### config.mk
export PLATFORM = ihp-sg13g2
export DESIGN_NAME = pixel_scan_readout_flat
export DESIGN_NICKNAME = d
export VERILOG_FILES = /design/src/rtl/pixel_scan_pkg.sv /design/src/rtl/pixel_scan_readout_if.sv /design/src/rtl/pixel_scan_fifo.sv /design/src/rtl/pixel_scan_readout.sv /design/src/flat_wrapper.sv
export SDC_FILE = /design/constraint.sdc
export NUM_CORES = 1
export LEC_CHECK = 0
export BUFFER_PORTS_ARGS = -buffer_cell sg13g2_buf_2
export CORE_AREA = 35 35 295 220
export DETAILED_ROUTE_END_ITERATION = 10
export DIE_AREA = 0 0 330 255
export PLACE_DENSITY_LB_ADDON = 0.15
export SLEW_MARGIN = 20
export SYNTH_ARGS = -nofsm -noshare
export SYNTH_HDL_FRONTEND = slang
export SYNTH_SLANG_ARGS = --single-unit
### constraint.sdc
create_clock -name clock_i -period 2.8 [get_ports clock_i]
set_input_delay 0.56 -clock clock_i [delete_from_list [all_inputs] [get_ports clock_i]]
set_output_delay 0.56 -clock clock_i [all_outputs]
set_load 0.02 [all_outputs]
### src/rtl/pixel_scan_pkg.sv
// pixel_scan_pkg: shared FSM states, word geometry and one-hot select decoding
// for pixel_scan_readout.
package pixel_scan_pkg;
  typedef enum logic [1:0] {IDLE = 2'd0, SCAN = 2'd1, DRAIN = 2'd2} state_t;
  localparam int FID_W = 4;
  localparam int OH_MAX = 256;
  typedef struct packed {
    logic       ok;
    logic [7:0] idx;
  } onehot_t;
  function automatic int word_w(int rows, int cols, int pix_w);
    return 1 + FID_W + $clog2(rows) + $clog2(cols) + pix_w;
  endfunction
  // idx is the lowest set bit; ok only when exactly one bit is set
  function automatic onehot_t onehot_idx(input logic [OH_MAX-1:0] v);
    onehot_t r;
    r.ok = v != '0 && (v & (v - OH_MAX'(1))) == '0;
    r.idx = '0;
    for (int i = OH_MAX - 1; i >= 0; i--) if (v[i]) r.idx = 8'(i);
    return r;
  endfunction
endpackage

### src/rtl/pixel_scan_readout_if.sv
// pixel_scan_readout_if: scan-stage sample inputs plus the outgoing word stream.
// master is the readout block, slave is the scan stage / serializer side.
interface pixel_scan_readout_if import pixel_scan_pkg::*; #(
  parameter int ROW_LENGTH    = 32,
  parameter int COLUMN_LENGTH = 8,
  parameter int PIX_WIDTH     = 4
);
  localparam int WORD_W = word_w(ROW_LENGTH, COLUMN_LENGTH, PIX_WIDTH);
  logic                     speak_o;
  logic                     marker_i;
  logic [ROW_LENGTH-1:0]    rowSel_i;
  logic [COLUMN_LENGTH-1:0] columnSel_i;
  logic [PIX_WIDTH-1:0]     pixData_i;
  logic [WORD_W-1:0]        data_o;
  logic                     valid_o;
  logic                     ready_i;
  modport master (output speak_o, data_o, valid_o,
                  input  marker_i, rowSel_i, columnSel_i, pixData_i, ready_i);
  modport slave  (input  speak_o, data_o, valid_o,
                  output marker_i, rowSel_i, columnSel_i, pixData_i, ready_i);
endinterface

### src/rtl/pixel_scan_fifo.sv
// pixel_scan_fifo: show-ahead FIFO; the head entry is presented directly and
// reads as zero while empty.
module pixel_scan_fifo #(
  parameter int W     = 17,
  parameter int DEPTH = 8
) (
  input  logic                       clock_i,
  input  logic                       reset_i,
  input  logic                       i_push,
  input  logic [W-1:0]               i_data,
  input  logic                       i_pop,
  output logic [W-1:0]               o_data,
  output logic                       o_valid,
  output logic [$clog2(DEPTH):0]     o_count
);
  localparam int AW = $clog2(DEPTH);
  logic [W-1:0]  r_mem [DEPTH];
  logic [AW-1:0] r_wr, r_rd;
  logic [AW:0]   r_count;
  logic          w_pop;
  assign o_valid = r_count != '0;
  assign w_pop   = i_pop && o_valid;
  assign o_data  = o_valid ? r_mem[r_rd] : '0;
  assign o_count = r_count;
  always_ff @(posedge clock_i or posedge reset_i)
    if (reset_i) begin
      r_wr    <= '0;
      r_rd    <= '0;
      r_count <= '0;
    end else begin
      r_wr    <= r_wr + AW'(i_push);
      r_rd    <= r_rd + AW'(w_pop);
      r_count <= r_count + (AW+1)'(i_push) - (AW+1)'(w_pop);
    end
  always_ff @(posedge clock_i) if (i_push) r_mem[r_wr] <= i_data;
  a_no_overflow: assert property (@(posedge clock_i) disable iff (reset_i)
    !(i_push && !w_pop && r_count == (AW+1)'(DEPTH)));
endmodule

### src/rtl/pixel_scan_readout.sv
// pixel_scan_readout: paces the pixel scan, encodes frame-tagged address/data words
// into a FIFO and streams them out. Define PIXEL_SCAN_ZS_EN for zero suppression.
module pixel_scan_readout import pixel_scan_pkg::*; #(
  parameter int ROW_LENGTH    = 32,
  parameter int COLUMN_LENGTH = 8,
  parameter int PIX_WIDTH     = 4,
  parameter int FIFO_DEPTH    = 8
) (
  input  logic                 clock_i,
  input  logic                 reset_i,
  input  logic                 enable_i,
  output logic                 busy_o,
  output logic                 sel_err_o,
  pixel_scan_readout_if.master bus
);
  localparam int RB     = $clog2(ROW_LENGTH);
  localparam int CB     = $clog2(COLUMN_LENGTH);
  localparam int WORD_W = word_w(ROW_LENGTH, COLUMN_LENGTH, PIX_WIDTH);
  localparam int CW     = $clog2(FIFO_DEPTH) + 1;
  state_t                   r_state, w_next;
  logic                     r_s1_v, r_s1_mark, r_s2_v, r_sel_err;
  logic [ROW_LENGTH-1:0]    r_s1_row;
  logic [COLUMN_LENGTH-1:0] r_s1_col;
  logic [PIX_WIDTH-1:0]     r_s1_pix;
  logic [WORD_W-1:0]        r_s2_word;
  logic [FID_W-1:0]         r_fid, w_fid;
  logic [CW-1:0]            w_count;
  onehot_t                  w_row, w_col;
  logic                     w_ok, w_keep, w_speak, w_drained, w_unused;
  assign w_row     = onehot_idx(OH_MAX'(r_s1_row));
  assign w_col     = onehot_idx(OH_MAX'(r_s1_col));
  assign w_unused  = ^{w_row.idx[7:RB], w_col.idx[7:CB]};
  assign w_ok      = w_row.ok && w_col.ok;
`ifdef PIXEL_SCAN_ZS_EN
  assign w_keep    = w_ok && (r_s1_mark || r_s1_pix != '0);
`else
  assign w_keep    = w_ok;
`endif
  // the SOF word already carries the incremented frame id
  assign w_fid     = r_fid + FID_W'(r_s1_v && r_s1_mark);
  // credit counts every occupied pipeline stage, even one about to be dropped
  assign w_speak   = r_state == SCAN &&
                     (w_count + CW'(r_s1_v) + CW'(r_s2_v)) <= CW'(FIFO_DEPTH - 2);
  assign w_drained = !r_s1_v && !r_s2_v && w_count == '0;
  assign w_next    = enable_i ? SCAN :
                     (r_state == SCAN || (r_state == DRAIN && !w_drained)) ? DRAIN : IDLE;
  assign bus.speak_o = w_speak;
  assign busy_o      = r_state != IDLE;
  assign sel_err_o   = r_sel_err;
  always_ff @(posedge clock_i or posedge reset_i)
    if (reset_i) begin
      r_state   <= IDLE;
      r_s1_v    <= 1'b0;
      r_s1_mark <= 1'b0;
      r_s1_row  <= '0;
      r_s1_col  <= '0;
      r_s1_pix  <= '0;
      r_s2_v    <= 1'b0;
      r_s2_word <= '0;
      r_fid     <= '0;
      r_sel_err <= 1'b0;
    end else begin
      r_state <= w_next;
      r_s1_v  <= w_speak;
      if (w_speak) begin
        r_s1_mark <= bus.marker_i;
        r_s1_row  <= bus.rowSel_i;
        r_s1_col  <= bus.columnSel_i;
        r_s1_pix  <= bus.pixData_i;
      end
      r_s2_v    <= r_s1_v && w_keep;
      r_s2_word <= {r_s1_mark, w_fid, w_row.idx[RB-1:0], w_col.idx[CB-1:0], r_s1_pix};
      r_fid     <= w_fid;
      if (r_s1_v && !w_ok) r_sel_err <= 1'b1;
    end
  pixel_scan_fifo #(.W(WORD_W), .DEPTH(FIFO_DEPTH)) u_fifo (
    .clock_i (clock_i),
    .reset_i (reset_i),
    .i_push  (r_s2_v),
    .i_data  (r_s2_word),
    .i_pop   (bus.ready_i),
    .o_data  (bus.data_o),
    .o_valid (bus.valid_o),
    .o_count (w_count)
  );
endmodule

### src/flat_wrapper.sv
// flat-port wrapper written by rule: the top's interface ports become plain ports
module pixel_scan_readout_flat import pixel_scan_pkg::*;
#(
  parameter int ROW_LENGTH    = 32,
  parameter int COLUMN_LENGTH = 8,
  parameter int PIX_WIDTH     = 4,
  parameter int FIFO_DEPTH    = 8
)
  (clock_i, reset_i, enable_i, busy_o, sel_err_o, bus_speak_o, bus_data_o, bus_valid_o, bus_marker_i, bus_rowSel_i, bus_columnSel_i, bus_pixData_i, bus_ready_i);
  pixel_scan_readout_if #(.ROW_LENGTH(ROW_LENGTH), .COLUMN_LENGTH(COLUMN_LENGTH), .PIX_WIDTH(PIX_WIDTH)) bus_i ();
  input  logic clock_i;
  input  logic reset_i;
  input  logic enable_i;
  output logic busy_o;
  output logic sel_err_o;
  output wire logic [$bits(bus_i.speak_o)-1:0] bus_speak_o;
  output wire logic [$bits(bus_i.data_o)-1:0] bus_data_o;
  output wire logic [$bits(bus_i.valid_o)-1:0] bus_valid_o;
  input wire logic [$bits(bus_i.marker_i)-1:0] bus_marker_i;
  input wire logic [$bits(bus_i.rowSel_i)-1:0] bus_rowSel_i;
  input wire logic [$bits(bus_i.columnSel_i)-1:0] bus_columnSel_i;
  input wire logic [$bits(bus_i.pixData_i)-1:0] bus_pixData_i;
  input wire logic [$bits(bus_i.ready_i)-1:0] bus_ready_i;
  assign bus_speak_o = bus_i.speak_o;
  assign bus_data_o = bus_i.data_o;
  assign bus_valid_o = bus_i.valid_o;
  assign bus_i.marker_i = bus_marker_i;
  assign bus_i.rowSel_i = bus_rowSel_i;
  assign bus_i.columnSel_i = bus_columnSel_i;
  assign bus_i.pixData_i = bus_pixData_i;
  assign bus_i.ready_i = bus_ready_i;
  pixel_scan_readout #(.ROW_LENGTH(ROW_LENGTH), .COLUMN_LENGTH(COLUMN_LENGTH), .PIX_WIDTH(PIX_WIDTH), .FIFO_DEPTH(FIFO_DEPTH)) u_core (.clock_i(clock_i), .reset_i(reset_i), .enable_i(enable_i), .busy_o(busy_o), .sel_err_o(sel_err_o), .bus(bus_i));
endmodule
### ihp-sg13g2_excerpts/config.mk
# Some lines of ihp-sg13g2/config.mk
# The design's config.mk overrides what is set with ?=.
export DONT_USE_CELLS += \
sg13g2_lgcp_1 \
sg13g2_sighold \
sg13g2_slgcp_1 \
sg13g2_dfrbp_2
export IO_PLACER_V ?= Metal2
export IO_PLACER_H ?= Metal3
export MIN_ROUTING_LAYER    ?= Metal2
export MAX_ROUTING_LAYER    ?= Metal5
### ihp-sg13g2_excerpts/tech.lef
# Some lines of ihp-sg13g2/lef/sg13g2_tech.lef
LAYER Metal2
  TYPE ROUTING ;
  DIRECTION VERTICAL ;
  PITCH 0.48 ;
  WIDTH 0.20 ;
END Metal2
LAYER Metal3
  TYPE ROUTING ;
  DIRECTION HORIZONTAL ;
  PITCH 0.42 ;
  WIDTH 0.20 ;
END Metal3
LAYER Metal4
  TYPE ROUTING ;
  DIRECTION VERTICAL ;
  PITCH 0.48 ;
  WIDTH 0.20 ;
END Metal4
LAYER Metal5
  TYPE ROUTING ;
  DIRECTION HORIZONTAL ;
  PITCH 0.42 ;
  WIDTH 0.20 ;
END Metal5
# Some lines of ihp-sg13g2/lef/sg13g2_stdcell.lef
SITE CoreSite
  CLASS CORE ;
  SIZE 0.48 BY 3.78 ;
END CoreSite
### ihp-sg13g2_excerpts/setRC.tcl
# Some lines of ihp-sg13g2/setRC.tcl
# Resistance in kohm and capacitance in pF, per um of wire. Final timing uses extracted values instead.
set_layer_rc -layer Metal2 -resistance 2.53519E-03 -capacitance 1.69121E-04
set_layer_rc -layer Metal3 -resistance 1.54329E-03 -capacitance 1.82832E-04
set_layer_rc -layer Metal4 -resistance 6.31424E-04 -capacitance 1.66454E-04
set_layer_rc -layer Metal5 -resistance 6.84051E-04 -capacitance 8.57431E-05
set_wire_rc -signal -resistance 2.07259E-03 -capacitance 1.73072E-04
set_wire_rc -clock -resistance 2.48603E-03 -capacitance 1.44812E-04
### ihp-sg13g2_excerpts/cells.lib
/* Parts of the Liberty data used for synthesis and timing (excerpt, values as in the source). It
   holds, for a selection of cell families, the type with the most total area after synthesis of the
   first run. It also covers part of the worst setup path after layout of the first run. Delay
   tables are given for some arcs of that path. Of an arc's conditions, only those that set its
   delay on the path are kept. The other tables are samples, cut to their first index points. Other
   cells, attributes and tables are omitted. */
/* ihp-sg13g2/lib/sg13g2_stdcell_typ_1p20V_25C.lib */
library (sg13g2_stdcell_typ_1p20V_25C) {
  delay_model : table_lookup;
  capacitive_load_unit (1,pf);
  leakage_power_unit : "1pW";
  time_unit : "1ns";
  voltage_unit : "1V";
  nom_temperature : 25;
  nom_voltage : 1.2;
  operating_conditions (sg13g2_stdcell_typ_1p20V_25C) {
    process : 1;
    temperature : 25;
    voltage : 1.2;
  }
  lu_table_template (TIMING_DELAY_7x7ds1) {
    variable_1 : input_net_transition;
    variable_2 : total_output_net_capacitance;
  }
  power_lut_template (passive_POWER_7x1ds1) {
    variable_1 : input_transition_time;
  }
  cell (sg13g2_a21oi_1) {
    area : 9.072;
    cell_leakage_power : 114.477;
    pin (Y) {
      direction : "output";
      function : "!((A1*A2)+B1)";
      max_capacitance : 0.3;
      timing () {
        related_pin : "A2";
        timing_sense : negative_unate;
        timing_type : combinational;
        cell_fall (TIMING_DELAY_7x7ds1) {
          index_1 ("0.0186, 0.0966, 0.174, 0.3294, 0.6408, 1.263, 2.5074");
          index_2 ("0.001, 0.0234, 0.039, 0.0648, 0.108, 0.18, 0.3");
          values ( \
            "0.0437264, 0.138243, 0.202253, 0.307777, 0.484323, 0.777835, 1.26719", \
            "0.0725252, 0.175583, 0.240124, 0.345771, 0.522307, 0.816419, 1.30523", \
            "0.0914559, 0.207923, 0.275062, 0.381905, 0.558629, 0.85247, 1.34211", \
            "0.117786, 0.261257, 0.336195, 0.449849, 0.629933, 0.924408, 1.41415", \
            "0.153592, 0.344823, 0.436272, 0.566693, 0.762833, 1.06775, 1.55973", \
            "0.200996, 0.46861, 0.587389, 0.752247, 0.983912, 1.32493, 1.84301", \
            "0.265774, 0.637842, 0.805929, 1.027, 1.32473, 1.73945, 2.33171" \
          );
        }
      }
    }
    pin (A1) {
      direction : "input";
      capacitance : 0.00301392;
      rise_capacitance : 0.00298592;
      fall_capacitance : 0.00304192;
    }
    pin (A2) {
      direction : "input";
      capacitance : 0.00304949;
      rise_capacitance : 0.00309582;
      fall_capacitance : 0.00300316;
    }
    pin (B1) {
      direction : "input";
      capacitance : 0.00287829;
      rise_capacitance : 0.0029488;
      fall_capacitance : 0.00280779;
    }
  }
  cell (sg13g2_dfrbpq_1) {
    area : 48.9888;
    cell_leakage_power : 510.516;
    pin (Q) {
      direction : "output";
      function : "IQ";
      max_capacitance : 0.3;
    }
    pin (CLK) {
      direction : "input";
      capacitance : 0.00276968;
      rise_capacitance : 0.00296935;
      fall_capacitance : 0.00253673;
      internal_power () {
        rise_power (passive_POWER_7x1ds1) {
          index_1 ("0.0186, 0.0966, 0.174");
          values ( \
            "0.0110468, 0.0106605, 0.0106869" \
          );
        }
      }
    }
    pin (D) {
      direction : "input";
      capacitance : 0.00141962;
      rise_capacitance : 0.00140953;
      fall_capacitance : 0.00142972;
    }
    pin (RESET_B) {
      direction : "input";
      capacitance : 0.00508666;
      rise_capacitance : 0.00509659;
      fall_capacitance : 0.00507838;
    }
    ff (IQ,IQN) {
      clear : "RESET_B'";
      clocked_on : "CLK";
      next_state : "D";
    }
  }
  cell (sg13g2_mux2_1) {
    area : 18.144;
    cell_leakage_power : 246.339;
    pin (X) {
      direction : "output";
      function : "(!S*A0)+(S*A1)";
      max_capacitance : 0.3;
    }
    pin (A0) {
      direction : "input";
      capacitance : 0.00278055;
      rise_capacitance : 0.00282301;
      fall_capacitance : 0.00273808;
    }
    pin (A1) {
      direction : "input";
      capacitance : 0.00288461;
      rise_capacitance : 0.0029269;
      fall_capacitance : 0.00284232;
    }
    pin (S) {
      direction : "input";
      capacitance : 0.00505031;
      rise_capacitance : 0.00509659;
      fall_capacitance : 0.00500403;
    }
  }
  cell (sg13g2_mux4_1) {
    area : 38.1024;
    pin (X) {
      direction : "output";
      function : "(A0*(!S0*!S1))+(A1*(S0*!S1))+(A2*(!S0*S1))+(A3*(S0*S1))";
      max_capacitance : 0.3;
      timing () {
        related_pin : "S0";
        timing_sense : negative_unate;
        timing_type : combinational;
        when : "(A2 * !A3 * S1)";
        cell_fall (TIMING_DELAY_7x7ds1) {
          index_1 ("0.0186, 0.0966, 0.174, 0.3294, 0.6408, 1.263, 2.5074");
          index_2 ("0.001, 0.0234, 0.039, 0.0648, 0.108, 0.18, 0.3");
          values ( \
            "0.194835, 0.275779, 0.316005, 0.376246, 0.473544, 0.633285, 0.898353", \
            "0.234428, 0.315231, 0.355565, 0.416041, 0.513167, 0.672991, 0.938279", \
            "0.259685, 0.3404, 0.380296, 0.440952, 0.538142, 0.697789, 0.963171", \
            "0.296848, 0.377372, 0.417106, 0.477745, 0.574825, 0.734406, 0.999884", \
            "0.352369, 0.433161, 0.472763, 0.533236, 0.630368, 0.789764, 1.05485", \
            "0.432988, 0.514317, 0.554269, 0.61458, 0.711835, 0.871289, 1.13639", \
            "0.545097, 0.628162, 0.66899, 0.729649, 0.827378, 0.987331, 1.25271" \
          );
        }
      }
    }
    pin (A0) {
      direction : "input";
      capacitance : 0.0027824;
      rise_capacitance : 0.00282588;
      fall_capacitance : 0.00273892;
    }
    pin (A1) {
      direction : "input";
      capacitance : 0.00275974;
      rise_capacitance : 0.00280055;
      fall_capacitance : 0.00271894;
    }
    pin (A2) {
      direction : "input";
      capacitance : 0.00278105;
      rise_capacitance : 0.0028228;
      fall_capacitance : 0.0027393;
    }
    pin (A3) {
      direction : "input";
      capacitance : 0.00284281;
      rise_capacitance : 0.00288339;
      fall_capacitance : 0.00280222;
    }
    pin (S0) {
      direction : "input";
      capacitance : 0.00824878;
      rise_capacitance : 0.00983066;
      fall_capacitance : 0.0066669;
    }
    pin (S1) {
      direction : "input";
      capacitance : 0.00501805;
      rise_capacitance : 0.0050733;
      fall_capacitance : 0.0049628;
    }
  }
  cell (sg13g2_nand2_1) {
    area : 7.2576;
    cell_leakage_power : 81.2456;
    pin (Y) {
      direction : "output";
      function : "!(A*B)";
      max_capacitance : 0.3;
    }
    pin (A) {
      direction : "input";
      capacitance : 0.00288593;
      rise_capacitance : 0.00292764;
      fall_capacitance : 0.00284422;
    }
    pin (B) {
      direction : "input";
      capacitance : 0.00297812;
      rise_capacitance : 0.00309603;
      fall_capacitance : 0.0028602;
    }
  }
  cell (sg13g2_o21ai_1) {
    area : 9.072;
    cell_leakage_power : 126.64;
    pin (Y) {
      direction : "output";
      function : "!((A1+A2)*B1)";
      max_capacitance : 0.3;
    }
    pin (A1) {
      direction : "input";
      capacitance : 0.00337155;
      rise_capacitance : 0.00346418;
      fall_capacitance : 0.00327892;
    }
    pin (A2) {
      direction : "input";
      capacitance : 0.0033406;
      rise_capacitance : 0.00352754;
      fall_capacitance : 0.00315366;
    }
    pin (B1) {
      direction : "input";
      capacitance : 0.00320963;
      rise_capacitance : 0.00329962;
      fall_capacitance : 0.00311964;
    }
  }
}
# --- After elaboration in Yosys (flattened, before gate mapping) ---
# Memory sizes are Yosys's and may differ from the RTL's.
# Cells that the tools add are included.
totals:
  ram_bits: 136
  inputBits: 49
  out_inout_bits: 21
  wordCells: 96
  n_memories: 1
  register_bits: 81
classes:
  n_reduce_logical: 23
  eq_ne: 2
  bitwise: 2
  magnitude_cmp: 1
  n_mux: 45
  addsub: 9
memory_table:
  columns: ["memory", "words", "width", "rd", "rd_ports_with_merged_regs", "write_ports", "line", "source"]
  rows:
  - ["u_core.u_fifo.r_mem", 8, 17, 1, 0, 1, "pixel_scan_fifo.sv:17", "logic [W-1:0] r_mem [DEPTH];"]
ops:
  columns: ["operator", "n"]
  rows:
  - ["$logic_not A256 Y1", 2]
  - ["$and A32 B256 Y256", 1]
  - ["$and A8 B256 Y256", 1]
  - ["$mux W5", 32]
  - ["$sub A32 B1 Y33 const B", 1]
  - ["$reduce_bool A32 Y1", 1]
  - ["$mux W3", 8]
  - ["$mux W17", 1]
  - ["$add A4 B1 Y4", 4]
  - ["$logic_and A1 B1 Y1", 11]
  - ["$sub A8 B1 Y9 const B", 1]
  - ["$reduce_bool A8 Y1", 1]
  - ["$add A3 B1 Y3", 2]
  - ["$le A4 B3 Y1 const B", 1]
  - ["$logic_not A1 Y1", 4]
  - ["$logic_not A4 Y1", 1]
  - ["$mux W2", 2]
  - ["$reduce_bool A4 Y1", 1]
  - ["$sub A4 B1 Y4", 1]
  - ["$eq A2 B1 Y1 const B", 1]
  - ["$eq A2 B2 Y1 const B", 1]
  - ["$mux W1", 2]
  - ["$reduce_bool A2 Y1", 1]
  - ["$logic_or A1 B1 Y1", 1]

# --- Logic depth before layout (Yosys ltp) ---
# Gate-level depths: netlist of the first run.
depth:
  word_depth: 32
  ltp_mapped: 9
  ltp_nobuf: 6

# --- Cells and area by module ---
# Synthesis of the first run repeated with hierarchy kept, for this count alone.
unflattened:
  cells_unflattened: 860
  area_unflattened_um2: 18969.1
modules_own_cells:
  columns: ["mod", "n_inst", "seq_area_each_um2", "area_per_inst_um2", "cells_per_inst"]
  rows:
  - ["pixel_scan_fifo", 1, 7152.4, 13101.7, 566]
  - ["pixel_scan_readout", 1, 3282.2, 5867.4, 294]

# --- Worst setup path after synthesis of the first run ---
# OpenSTA, ideal clock, no wires.
synth_timing:
  kind: "reg-to-output"
  from: "register u_core.u_fifo.r_rd[2]"
  to: "output bus_data_o[10]"
  stages_incl_launch_ff: 6
  required_ps: 2240
  arrival_ps: 986
  path_buffers: 2
  setup_slack_ps: 1254
  path_cell_list: "dfrbpq_1 -> buf_2 -> buf_2 -> mux4_1 -> nand2b_1 -> a21oi_1"
synth_via:
  elab_chain_len: 2
synth_rtl:
  columns: ["element", "line", "source"]
  rows:
  - ["start, declared", "pixel_scan_fifo.sv:18", "logic [AW-1:0] r_wr, r_rd;"]
  - ["start signal, assigned", "pixel_scan_fifo.sv:32", "r_rd <= r_rd + AW'(w_pop);"]
  - ["$mem_v2 Z8 W17", null, null]
  - ["$mux W17", "pixel_scan_fifo.sv:23", "assign o_data = o_valid ? r_mem[r_rd] : '0;"]
  - ["end, declared", "flat_wrapper.sv:17", "output wire logic [$bits(bus_i.data_o)-1:0] bus_data_o;"]
# No other way between the ends.

# --- Worst setup path after layout of the first run ---
layout_timing:
  from: "register u_core.u_fifo.r_rd[2]"
  to: "output bus_data_o[13]"
# Same word-level chain as after synthesis.

# --- Use of the excerpt's cells after synthesis of the first run ---
synth_cells_by_type:
  columns: ["cell", "n", "area_um2"]
  rows:
  - ["dfrbpq_1", 213, 10434.6]
  - ["mux2_1", 167, 3030.0]
  - ["mux4_1", 34, 1295.5]
  - ["a21oi_1", 44, 399.2]
  - ["nand2_1", 49, 355.6]
  - ["o21ai_1", 36, 326.6]
  - ["types not in the excerpt (29)", 287, 2813.8]
  - ["total", 830, 18655.4]

# --- Cell delays on the worst setup path of the routed design of the first run ---
# With extracted wires. A load is pins plus wire; the timer also models wire resistance, so a delay can differ from the table's value at that load.
layout_path_start:
  kind: "reg-to-output"
  launch_clk_at_ns: 0.2966
layout_arcs:
  columns: ["cell", "arc", "edges", "input_wire_delay_ns", "input_slew_ns", "output_load_pF", "arc_delay_ns"]
  rows:
  - ["dfrbpq_1", "CLK to Q", "rise to rise", 0.0000, 0.0260, 0.0670, 0.3455]
  - ["buf_1", "A to X", "rise to rise", 0.0015, 0.2746, 0.1054, 0.4176]
  - ["mux4_1", "S0 to X", "rise to fall", 0.0011, 0.4311, 0.0079, 0.3396]
  - ["nand2b_1", "B to Y", "fall to rise", 0.0001, 0.0594, 0.0046, 0.0517]
  - ["a21oi_1", "A2 to Y", "rise to fall", 0.0000, 0.0403, 0.0074, 0.0796]
  - ["buf_2", "A to X", "fall to fall", 0.0001, 0.0800, 0.0259, 0.1233]
layout_path_end:
  arrival_ns: 1.6574
  required_ns: 2.2400
  setup_slack_ns: 0.5826

==> results of run 1 <==
[worst reg2reg max path: cells and delay by family (launching register included)]
family / cells / stage delay [ns]
buf+inv: 4 / 0.85
simple gates: 3 / 0.31
flops: 1 / 0.22
compound gates: 1 / 0.21
mux: 1 / 0.20
[routing by layer]
metal / share of wire / wire length (um)
Metal3: 0.51 / 17140
Metal2: 0.48 / 16300
Metal5: 0 / 0
Metal4: 0.0059 / 199
[kinds of logic after synthesis]
group           count (synthesis)  synth area share
flops                         213            0.5593
other cells                     1         0.0003890
buf+inv                       111           0.05174
xor+xnor                       11          0.008559
mux                           201            0.2319
simple gates                  195           0.09716
compound gates                 98           0.05095
[power by group through the flow]
stage | logic [mW] | clock network [mW] | registers, mW
3_5_place_dp | 1.67 | 0 | 5.15
3_3_place_gp | 1.66 | 0 | 5.15
2_1_floorplan | 1.70 | 0 | 4.80
5_1_grt | 1.80 | 2.62 | 5.17
6_report | 1.67 | 2.48 | 5.11
4_1_cts | 1.67 | 2.52 | 5.12
[cell type report]
class / instances / area, sq um
Clock buffer: 34 / 1412
Sequential cell: 213 / 10430
Multi-Input combinational cell: 505 / 7249
Tie cell: 136 / 987.0
Timing Repair Buffer: 138 / 1136
Inverter: 23 / 128.8
Fill cell: 2693 / 25770
[flip-flops by register name (all words and copies together), names as in the netlist]
register / cells
u_core.r_s1_pix: 4
u_core.r_s1_row: 32
u_core.r_s1_v: 1
u_core.u_fifo.r_rd: 3
u_core.r_state: 2
u_core.r_s1_mark: 1
u_core.r_s1_col: 8
u_core.sel_err_o: 1
u_core.u_fifo.r_wr: 3
u_core.u_fifo.o_count: 4
u_core.r_s2_word: 17
u_core.u_fifo.r_mem: 136
u_core.r_s2_v: 1
[cells in the mapped netlist (all sizes together)]
cell,instances,share of area
nand3,10,0.0049
a21oi,45,0.022
tiehi,1,0.00039
nand2,50,0.020
nand3b,3,0.0020
or3,1,0.00068
nor2,35,0.014
and2,2,0.00097
and3,1,0.00068
buf,88,0.045
or4,7,0.0054
inv,23,0.0069
o21ai,36,0.018
dfrbpq,213,0.56
xnor2,9,0.0070
nor4,14,0.013
a21o,4,0.0027
nor3,16,0.0082
nand2b,26,0.013
nand4,10,0.0058
mux2,167,0.16
a221oi,5,0.0039
xor2,2,0.0016
nor2b,1,0.00049
mux4,34,0.069
a22oi,8,0.0047
or2,19,0.0092
[worst max-delay path by stage]
stage / from / to / cells after the start
2_1_floorplan: reset_i / u_core.r_s1_col[0] / 1
3_3_place_gp: u_core.r_s2_v / u_core.r_s1_row[8] / 9
3_5_place_dp: u_core.r_s2_v / u_core.r_s1_row[9] / 9
4_1_cts: u_core.u_fifo.r_rd[2] / bus_data_o[13] / 5
5_1_grt: u_core.u_fifo.r_rd[2] / bus_data_o[8] / 5
6_report: u_core.u_fifo.r_rd[2] / bus_data_o[13] / 5
==> results.md, run 1 <==
* Run status: finished, final reports clean
* Hold Startpoint: u_core.r_s1_pix[0]
* VDD IR max at 7.155 mV
* Clk pwr share at 0.268
* CP delay by family, top: buffers and inverters
* Worst-margin pin slew at 0.7326 ns
* Skew-Pair Late Insertion Delay at 0.30 ns
* GRT Metal4 Usage at 0
* Wirelength per Cell at 32.07 um
* Global-route wire length before repair at 50,770 um
* Reg-to-reg startpoint: u_core.r_s2_v
* Cells after Synth at 830
* Most common cell after layout, fill and taps aside: dfrbpq_1
* Clock Root Buffer: buf_8
* Highest clock rate at 451.0 MHz
* Nets@finish at 1,098
* Place WS at 0.8881 ns
* Hold crit path type: reg -> reg
* Critical path fanouts, max at 8
* Fin. Hold Viols at 0
* Cell variety after synth at 35
* Flops & latches, synth at 213
* Max transition margin at 0.7078
* Setup ws final at 0.5826 ns
* Tot GR Track Use at 0.05185
* Grt Metal2 use at 0.1105
* Syn Std Cell Area at 0.01866 sq mm
* Sequential Power Share at 0.552
* LEAKAGE at 1738 nW
* DIE WIDTH at 330 um
* Sw frac at 0.2182
* FF-to-FF setup slack at 0.89 ns
* Layout Skew at 0.003839 ns
* Startpoint Class: register
* Pwr dens at 433.5 mW/mm^2
* Cell-by-cell trace of the critical path: buf_1, mux4_1, nand2b_1, a21oi_1, buf_2
* FP Rows at 48
* # resized after CTS at 0
* Max-fanout violation count at 0
* Worst Hold End: u_core.r_s2_word[0]
* Tot Pwr at 9.254 mW
* GR peak layer: Metal2
* Clock sinks at 213
* Top library cells by usage in the layout, fill and taps aside: 213 x dfrbpq_1, 167 x mux2_1, 136 x tiehi
* Largest net degree at the start of global routing at 9
* CTS HTree Levels at 2
* R2R Path End: u_core.r_s1_row[3]
* Slowest stage cell, crit path: buf_1
* Final wirelength at 33,640 um
* Metal3 usage at 0.09765
* Die area at 0.08415 sq mm
* Postcts setup bufs at 0
* Post-route non-filler standard cell count at 1,049
* Via count of the routed design at 6,323
* Util after Layout at 0.4531
* CTS tree: done
* Setup crit end kind: output port
* Crit Path Class: reg -> out
* Crit path time final at 2.217 ns
* DP HPWL at 25,100 um
* WP buf/inv at 2
* WHS Path Cells at 0
* Final worst-path cycle share at 0.7919
* Worst EP arrival at 1.66 ns
* RePlAce Congestion at 0.4897
* RSZ-0062 raised after global routing: false
* Logic gate share of total power at 0.180
* Power Internal at 7.233 mW
* CP required at 2.24 ns
* Antenna violations before repair at 0
* Synth warn at 1
* Max_cap viols at 0
* Syn avg cell area at 22.48 sq um
* Detail Route Antenna Nets at 0
* DRC at 0
* Vias per Instance at 6.028
* Design area at 0.02135 sq mm
* Crit path largest cell delay at 0.42 ns
* Antenna diodes at 0
* Clk buf depth at 3
* Drt first pass iters at 4
* Worst Reg-to-Reg Cells at 9
* Core region area at 0.04712 sq mm
* Tapcell count at 0
* Vias in the first global route at 7,105
* Cell Count Post-Placement at 1,015
* Initial Util at 0.3959
* Die Span Y at 255 um
* Fin. max-slew vios at 0
* Seq/Total Area, Yosys at 0.5593
* DP Area at 0.01993 sq mm
* Share of cells above drive strength 1 at 0.1153
* # port buffers at 69
* Post-CTS Hold Fix Bufs at 0
* CTS clk-pin slew, worst paths at 0.03 ns
* Total gr overflow at 0
* TritonCTS Buffers at 32
* Initial DRC count at 237
* P&R area growth vs syn at 14.42%
* Final setup vio count at 0
* Final hold slack at 0.2056 ns
* Sw power at 2.020 mW
* Total negative slack at 0 ns
* IO Pins at 70
Power figures use the tool's default switching activity.
==> inputs of run 2 (changes only) <==
- clock period: 2.8 -> 1.8 ns (I/O delays scaled with it)
==> run 2 against run 1 <==
  * Utilization is 0.57 points higher
  * Via count is 1.1% higher
  * Setup slack worse by 0.46 ns
  * First-iteration DRC count is 41% lower
  * Sequential power is 54% higher
  * Combinational power is 69% higher
  * Register-to-register slack worse by 0.55 ns
  * Power is 57% higher
  * Highest routed layer unchanged
==> results.md, run 2 (same netlist as run 1, synthesis figures left out) <==
* Largest net degree at the start of global routing at 9
* Worst EP arrival at 1.32 ns
* Top reg by flops: u_core.u_fifo.r_mem
* Antenna diodes at 0
* GRT Metal4 Usage at 0
* Fin. Hold Viols at 0
* Hold crit path type: in -> reg
* Fin. max-slew vios at 0
* Run status: finished, final reports clean
* # port buffers at 69
* Via count of the routed design at 6,392
* Total gr overflow at 0
* Final worst-path cycle share at 0.9313
* Die area at 0.08415 sq mm
* Util after Layout at 0.4588
* Max-fanout violation count at 0
* Share of cells above drive strength 1 at 0.1338
* Skew-Pair Late Insertion Delay at 0.30 ns
* Vias per Instance at 5.979
* Worst-margin pin slew at 0.3680 ns
* Clock sinks at 213
* Initial DRC count at 140
* Clk buf depth at 3
* Critical path fanouts, max at 5
* Max transition margin at 0.8533
* Detail Route Antenna Nets at 0
* Startpoint Class: register
* CTS HTree Levels at 2
* Number of flip-flops under the largest register name at 136
* Top library cells by usage in the layout, fill and taps aside: 212 x dfrbpq_1, 167 x mux2_1, 136 x tiehi
* CTS tree: done
* Grt Metal2 use at 0.1127
* CTS clk-pin slew, worst paths at 0.03 ns
* DP HPWL at 26,310 um
* Max_cap viols at 0
* Wirelength per Cell at 32.37 um
* Final wirelength at 34,600 um
* Cell-by-cell trace of the critical path: buf_2, buf_1, mux4_1, nand2_1, a21oi_1, buf_2
* Core region area at 0.04712 sq mm
* Tapcell count at 0
* GR peak layer: Metal2
* Vias in the first global route at 7,250
* Die Span Y at 255 um
* Tot GR Track Use at 0.05359
* DRC at 0
* FP Rows at 48
* Top Registers: u_core.u_fifo.r_mem: 136 flops, u_core.r_s1_row: 32 flops, u_core.r_s2_word: 17 flops
* Layout Skew at 0.005798 ns
* DIE WIDTH at 330 um
* Highest clock rate at 596.5 MHz
* Tot Pwr at 14.56 mW
* Drt first pass iters at 4
* Post-CTS Hold Fix Bufs at 0
* TritonCTS Buffers at 32
* Crit path largest cell delay at 0.28 ns
* Pwr dens at 673.7 mW/mm^2
* Initial Util at 0.3959
* Clock Root Buffer: buf_8
* Total negative slack at 0 ns
* Antenna violations before repair at 0
* Crit Path Class: reg -> out
* CP required at 1.44 ns
* Global-route wire length before repair at 52,390 um
* RSZ-0062 raised after global routing: false
* IO Pins at 70
* LEAKAGE at 1718 nW
* Hold Startpoint: enable_i
* Crit path time final at 1.676 ns
* Final setup vio count at 0
* P&R area growth vs syn at 15.87%
* Metal3 usage at 0.1022
* VDD IR max at 6.380 mV
* Most common cell after layout, fill and taps aside: dfrbpq_1
* Nets@finish at 1,118
* Most frequent CP cell: buf_2
* Setup crit end kind: output port
* RePlAce Congestion at 0.4880
* Origin of the worst setup path: u_core.u_fifo.r_rd[2]
* Reg-to-reg startpoint: u_core.u_fifo.o_count[1]
* Slowest stage cell, crit path: mux4_1
## run 2: layout make-up
cell class | instances | area, sq um
inverters | 23 | 130.6
multi-input cells | 505 | 7258
flip-flops and latches | 213 | 10440
clock buffers | 34 | 1412
fillers | 2705 | 25500
tie cells | 136 | 987.0
repair buffers | 158 | 1393
## run 2: path summary, 6_finish.rpt
| check | to | cells after the start | slack, ns |
|---|---|---|---|
| worst max register to register | u_core.r_s1_row[25] | 8 | 0.34 |
| min in group asynchronous | u_core.r_state[0] | 2 | 0.32 |
| worst max-delay path | bus_data_o[6] | 6 | 0.12 |
| worst min register to register | u_core.r_s2_word[2] | 0 | 0.20 |
| max in group asynchronous | u_core.r_s2_word[7] | 4 | 1.00 |
| worst min-delay path | u_core.r_state[0] | 1 | 0.15 |
## run 2: stage by stage
step | hold WS [ns] | setup slack (ns) | std cells | instance area (sq um)
after global placement | 0.1940 | 0.3191 | 1032 | 20120
after floorplan | 0.1928 | 0.4536 | 965 | 19640
after global routing | 0.1179 | 0.0003219 | 1069 | 21620
after CTS | 0.1268 | 0.01219 | 1066 | 21540
after detailed placement | 0.1953 | 0.2927 | 1032 | 20120
final | 0.1546 | 0.1236 | 1069 | 21620
## run 2: report_power, final
part	internal, mW	switching (mW)	total (mW)
sequential	7.26	0.614	7.88
clock	2.49	1.37	3.86
combinational	1.61	1.22	2.83
total	11.4	3.20	14.6
## run 2: timing repair
| item | CTS | global route |
|---|---|---|
| pin swaps | 0 | 1 |
| setup buffers | 0 | 3 |
| resized for setup | 2 | 8 |
| setup endpoints to repair | 6 | 13 |
## run 2: critical path, delay by kind of cell (launching register included)
family	cells	cell delay, ns
compound gates	1	0.08
buf+inv	3	0.43
flops	1	0.18
simple gates	1	0.05
mux	1	0.28
## run 2: metal layers
layer | wire length, um | up-vias
Metal5 | 0 | -
Metal4 | 44 | 0
Metal3 | 17750 | 19
Metal2 | 16810 | 2902
Metal1 | - | 3471
==> inputs of run 3 (changes only) <==
- CORE_AREA: 35 35 295 220 -> 35 35 297 222
- DIE_AREA: 0 0 330 255 -> 0 0 332 257
- GPL_TIMING_DRIVEN: default -> 0
- SYNTH_HIERARCHICAL: default -> 1
==> run 3 against run 2 <==
  * Via count rose by 8.2%
  * Global-route usage rose by 0.36 points
  * Power fell by 2.0%
  * Hold slack improved by 0.00066 ns
  * Register-to-register slack got worse by 0.22 ns
  * Combinational power rose by 21%
  * Maximum frequency fell by 1.9%
  * Critical path type unchanged
  * Critical endpoint is now bus_speak_o
  * Highest routed layer is now Metal5
==> results.md, run 3 <==
* Run status: finished, final reports clean
* Pwr dens at 618.6 mW/mm^2
* Top Registers: u_core/u_fifo/r_mem: 136 flops, u_core/r_s1_row: 32 flops, u_core/r_s2_word: 14 flops
* Share of cells above drive strength 1 at 0.2031
* Clock sinks at 213
* Reg-to-reg startpoint: u_core/r_s2_v
* Flops & latches, synth at 213
* RePlAce Congestion at 0.4924
* WHS Path Cells at 1
* Most common cell after layout, fill and taps aside: mux2_1
* Max_cap viols at 0
* CTS clk-pin slew, worst paths at 0.03 ns
* Worst EP arrival at 1.35 ns
* FP Rows at 48
* Most common cell in the netlist: mux2_1
* DP HPWL at 29,200 um
* Initial Util at 0.3997
* Die area at 0.08532 sq mm
* Number of flip-flops under the largest register name at 136
* Skew-Pair Late Insertion Delay at 0.31 ns
* Syn avg cell area at 22.06 sq um
* Fin. Hold Viols at 0
* DIE WIDTH at 332 um
* Die Span Y at 257 um
* Worst Hold End: u_core/r_state[0]
* TritonCTS Buffers at 32
* Largest cells by area after synthesis: dfrbpq_1 55%, mux2_1 21%, buf_8 2.2%
* Clock Root Buffer: buf_8
* Cell variety after synth at 38
* Syn Std Cell Area at 0.01897 sq mm
* Highest clock rate at 585.4 MHz
* Clk buf depth at 3
* Antenna violations before repair at 0
* Synth top area share at 0.5501
* CTS tree: done
* Largest net degree at the start of global routing at 9
* LEAKAGE at 1688 nW
* Final wirelength at 38,150 um
* Top reg by flops: u_core/u_fifo/r_mem
* Crit path time final at 1.708 ns
* Post-CTS Hold Fix Bufs at 0
* CTS HTree Levels at 2
* CP required at 1.44 ns
* Max-fanout violation count at 0
* Cells after Synth at 860
* Worst Reg-to-Reg Cells at 16
* Fin. max-slew vios at 0
* Total negative slack at 0 ns
* Global-route wire length before repair at 56,000 um
* Metal3 usage at 0.1091
* Initial DRC count at 237
* Antenna diodes at 0
* Critical path fanouts, max at 8
* R2R Path End: u_core/r_s1_row[30]
* Final hold slack at 0.1552 ns
* Total gr overflow at 0
* Hold Startpoint: enable_i
* Tot GR Track Use at 0.05717
* Via count of the routed design at 6,913
* Max transition margin at 0.8271
* VDD IR max at 7.714 mV
* Top library cells by usage in the layout, fill and taps aside: 216 x mux2_1, 206 x dfrbpq_1, 136 x tiehi
* DRC at 0
* RSZ-0062 raised after global routing: true
* Core region area at 0.04746 sq mm
* Layout Skew at 0.008697 ns
* Nets@finish at 1,206
* Most common flop cell mapped by yosys: dfrbpq_1
* Setup crit end kind: output port
* Synth warn at 5
* # port buffers at 68
* IO Pins at 70
* Final worst-path cycle share at 0.9490
* Final setup vio count at 0
* Grt Metal2 use at 0.1203
* Crit Path Class: reg -> out
* Wirelength per Cell at 32.97 um
* Seq/Total Area, Yosys at 0.5501
* Vias in the first global route at 7,426
* GRT Metal4 Usage at 0
* Drt first pass iters at 4
* Post-synth top cells: 216 x mux2_1, 213 x dfrbpq_1, 44 x o21ai_1, 40 x nor2_1, 39 x nand2_1
* P&R area growth vs syn at 21.68%
* Worst-margin pin slew at 0.4336 ns
* Hold crit path type: in -> reg
* GR peak layer: Metal2
* Synth area leader: dfrbpq_1
* Startpoint Class: register
* Tapcell count at 0
* Vias per Instance at 5.975
* Detail Route Antenna Nets at 0
* FF-to-FF setup slack at 0.12 ns
## run 3: layout make-up
cell class                 count  area, sq um
tie                          136        987.0
sequential                   213        10450
buffer                        64         1078
inverter                      22        123.4
clock buffer                  34         1412
timing repair buffer         130         1466
multi-input combinational    558         7570
fill                        2641        24380
## run 3: repair_timing
action / CTS / global route
gates resized for setup: 72 / 39
cloned: 0 / 0
pin swaps: 5 / 7
setup endpoints to repair: 25 / 33
setup buffers: 11 / 5
## run 3: how the worst max path moves through the flow
stage | start | end | slack (ns) | cells past startpoint
4_1_cts | u_core/u_fifo/r_rd[2] | bus_data_o[4] | 0.008 | 10
2_1_floorplan | reset_i | u_core/r_fid[0] | 0.06 | 1
3_3_place_gp | reset_i | u_core/r_s1_row[5] | -0.50 | 2
3_5_place_dp | u_core/u_fifo/o_count[0] | bus_speak_o | -0.33 | 11
6_report | u_core/r_s2_v | bus_speak_o | 0.09 | 10
5_1_grt | u_core/r_s2_v | u_core/r_s1_row[19] | -0.01 | 16
## run 3: kinds of logic (layout without fill, tap and decap cells)
kind of cell              Yosys count  count (layout)  synth area share
other                               1             136         0.0003826
and+or+nand+nor                   232             232            0.1147
muxes                             234             234            0.2255
AOI/OAI and AO/OA                  79              79           0.04044
DFF                               213             213            0.5501
buffers and inverters              88             250           0.05892
xor gates and xnor gates           13              13          0.009948
## run 3: worst max-delay path, stage by stage, from the launching register on
cell	delay (ns)
dfrbpq_2	0.20
or2_1	0.13
a21oi_1	0.10
nor2_1	0.05
o21ai_1	0.11
nand2_2	0.09
buf_8	0.09
buf_8	0.08
buf_16	0.08
inv_2	0.04
buf_8	0.07
## run 3: stage by stage
stage               utilization  power [mW]  setup WS, ns  area, sq um  cells
floorplan                     -       8.760       0.06116        19950    995
global placement         0.4333       9.711       -0.4997        20570   1063
detailed placement       0.4405       9.872       -0.3315        20910   1110
CTS                      0.4808       14.13      0.008185        22820   1154
global route             0.4863       14.79      -0.01395        23080   1157
finish                   0.4863       14.28       0.09173        23080   1157
## run 3: per-layer routing
layer / wire, um / vias up / share of wire
Metal3: 19600 / 75 / 0.51
Metal4: 223 / 3 / 0.0058
Metal2: 18310 / 3159 / 0.48
Metal5: 5 / - / 0.00013
Metal1: - / 3676 / -
## run 3: power breakdown
group,switching [mW],internal [mW]
logic,1.74,1.67
clock network,1.38,2.49
registers,0.232,6.76
total,3.35,10.9
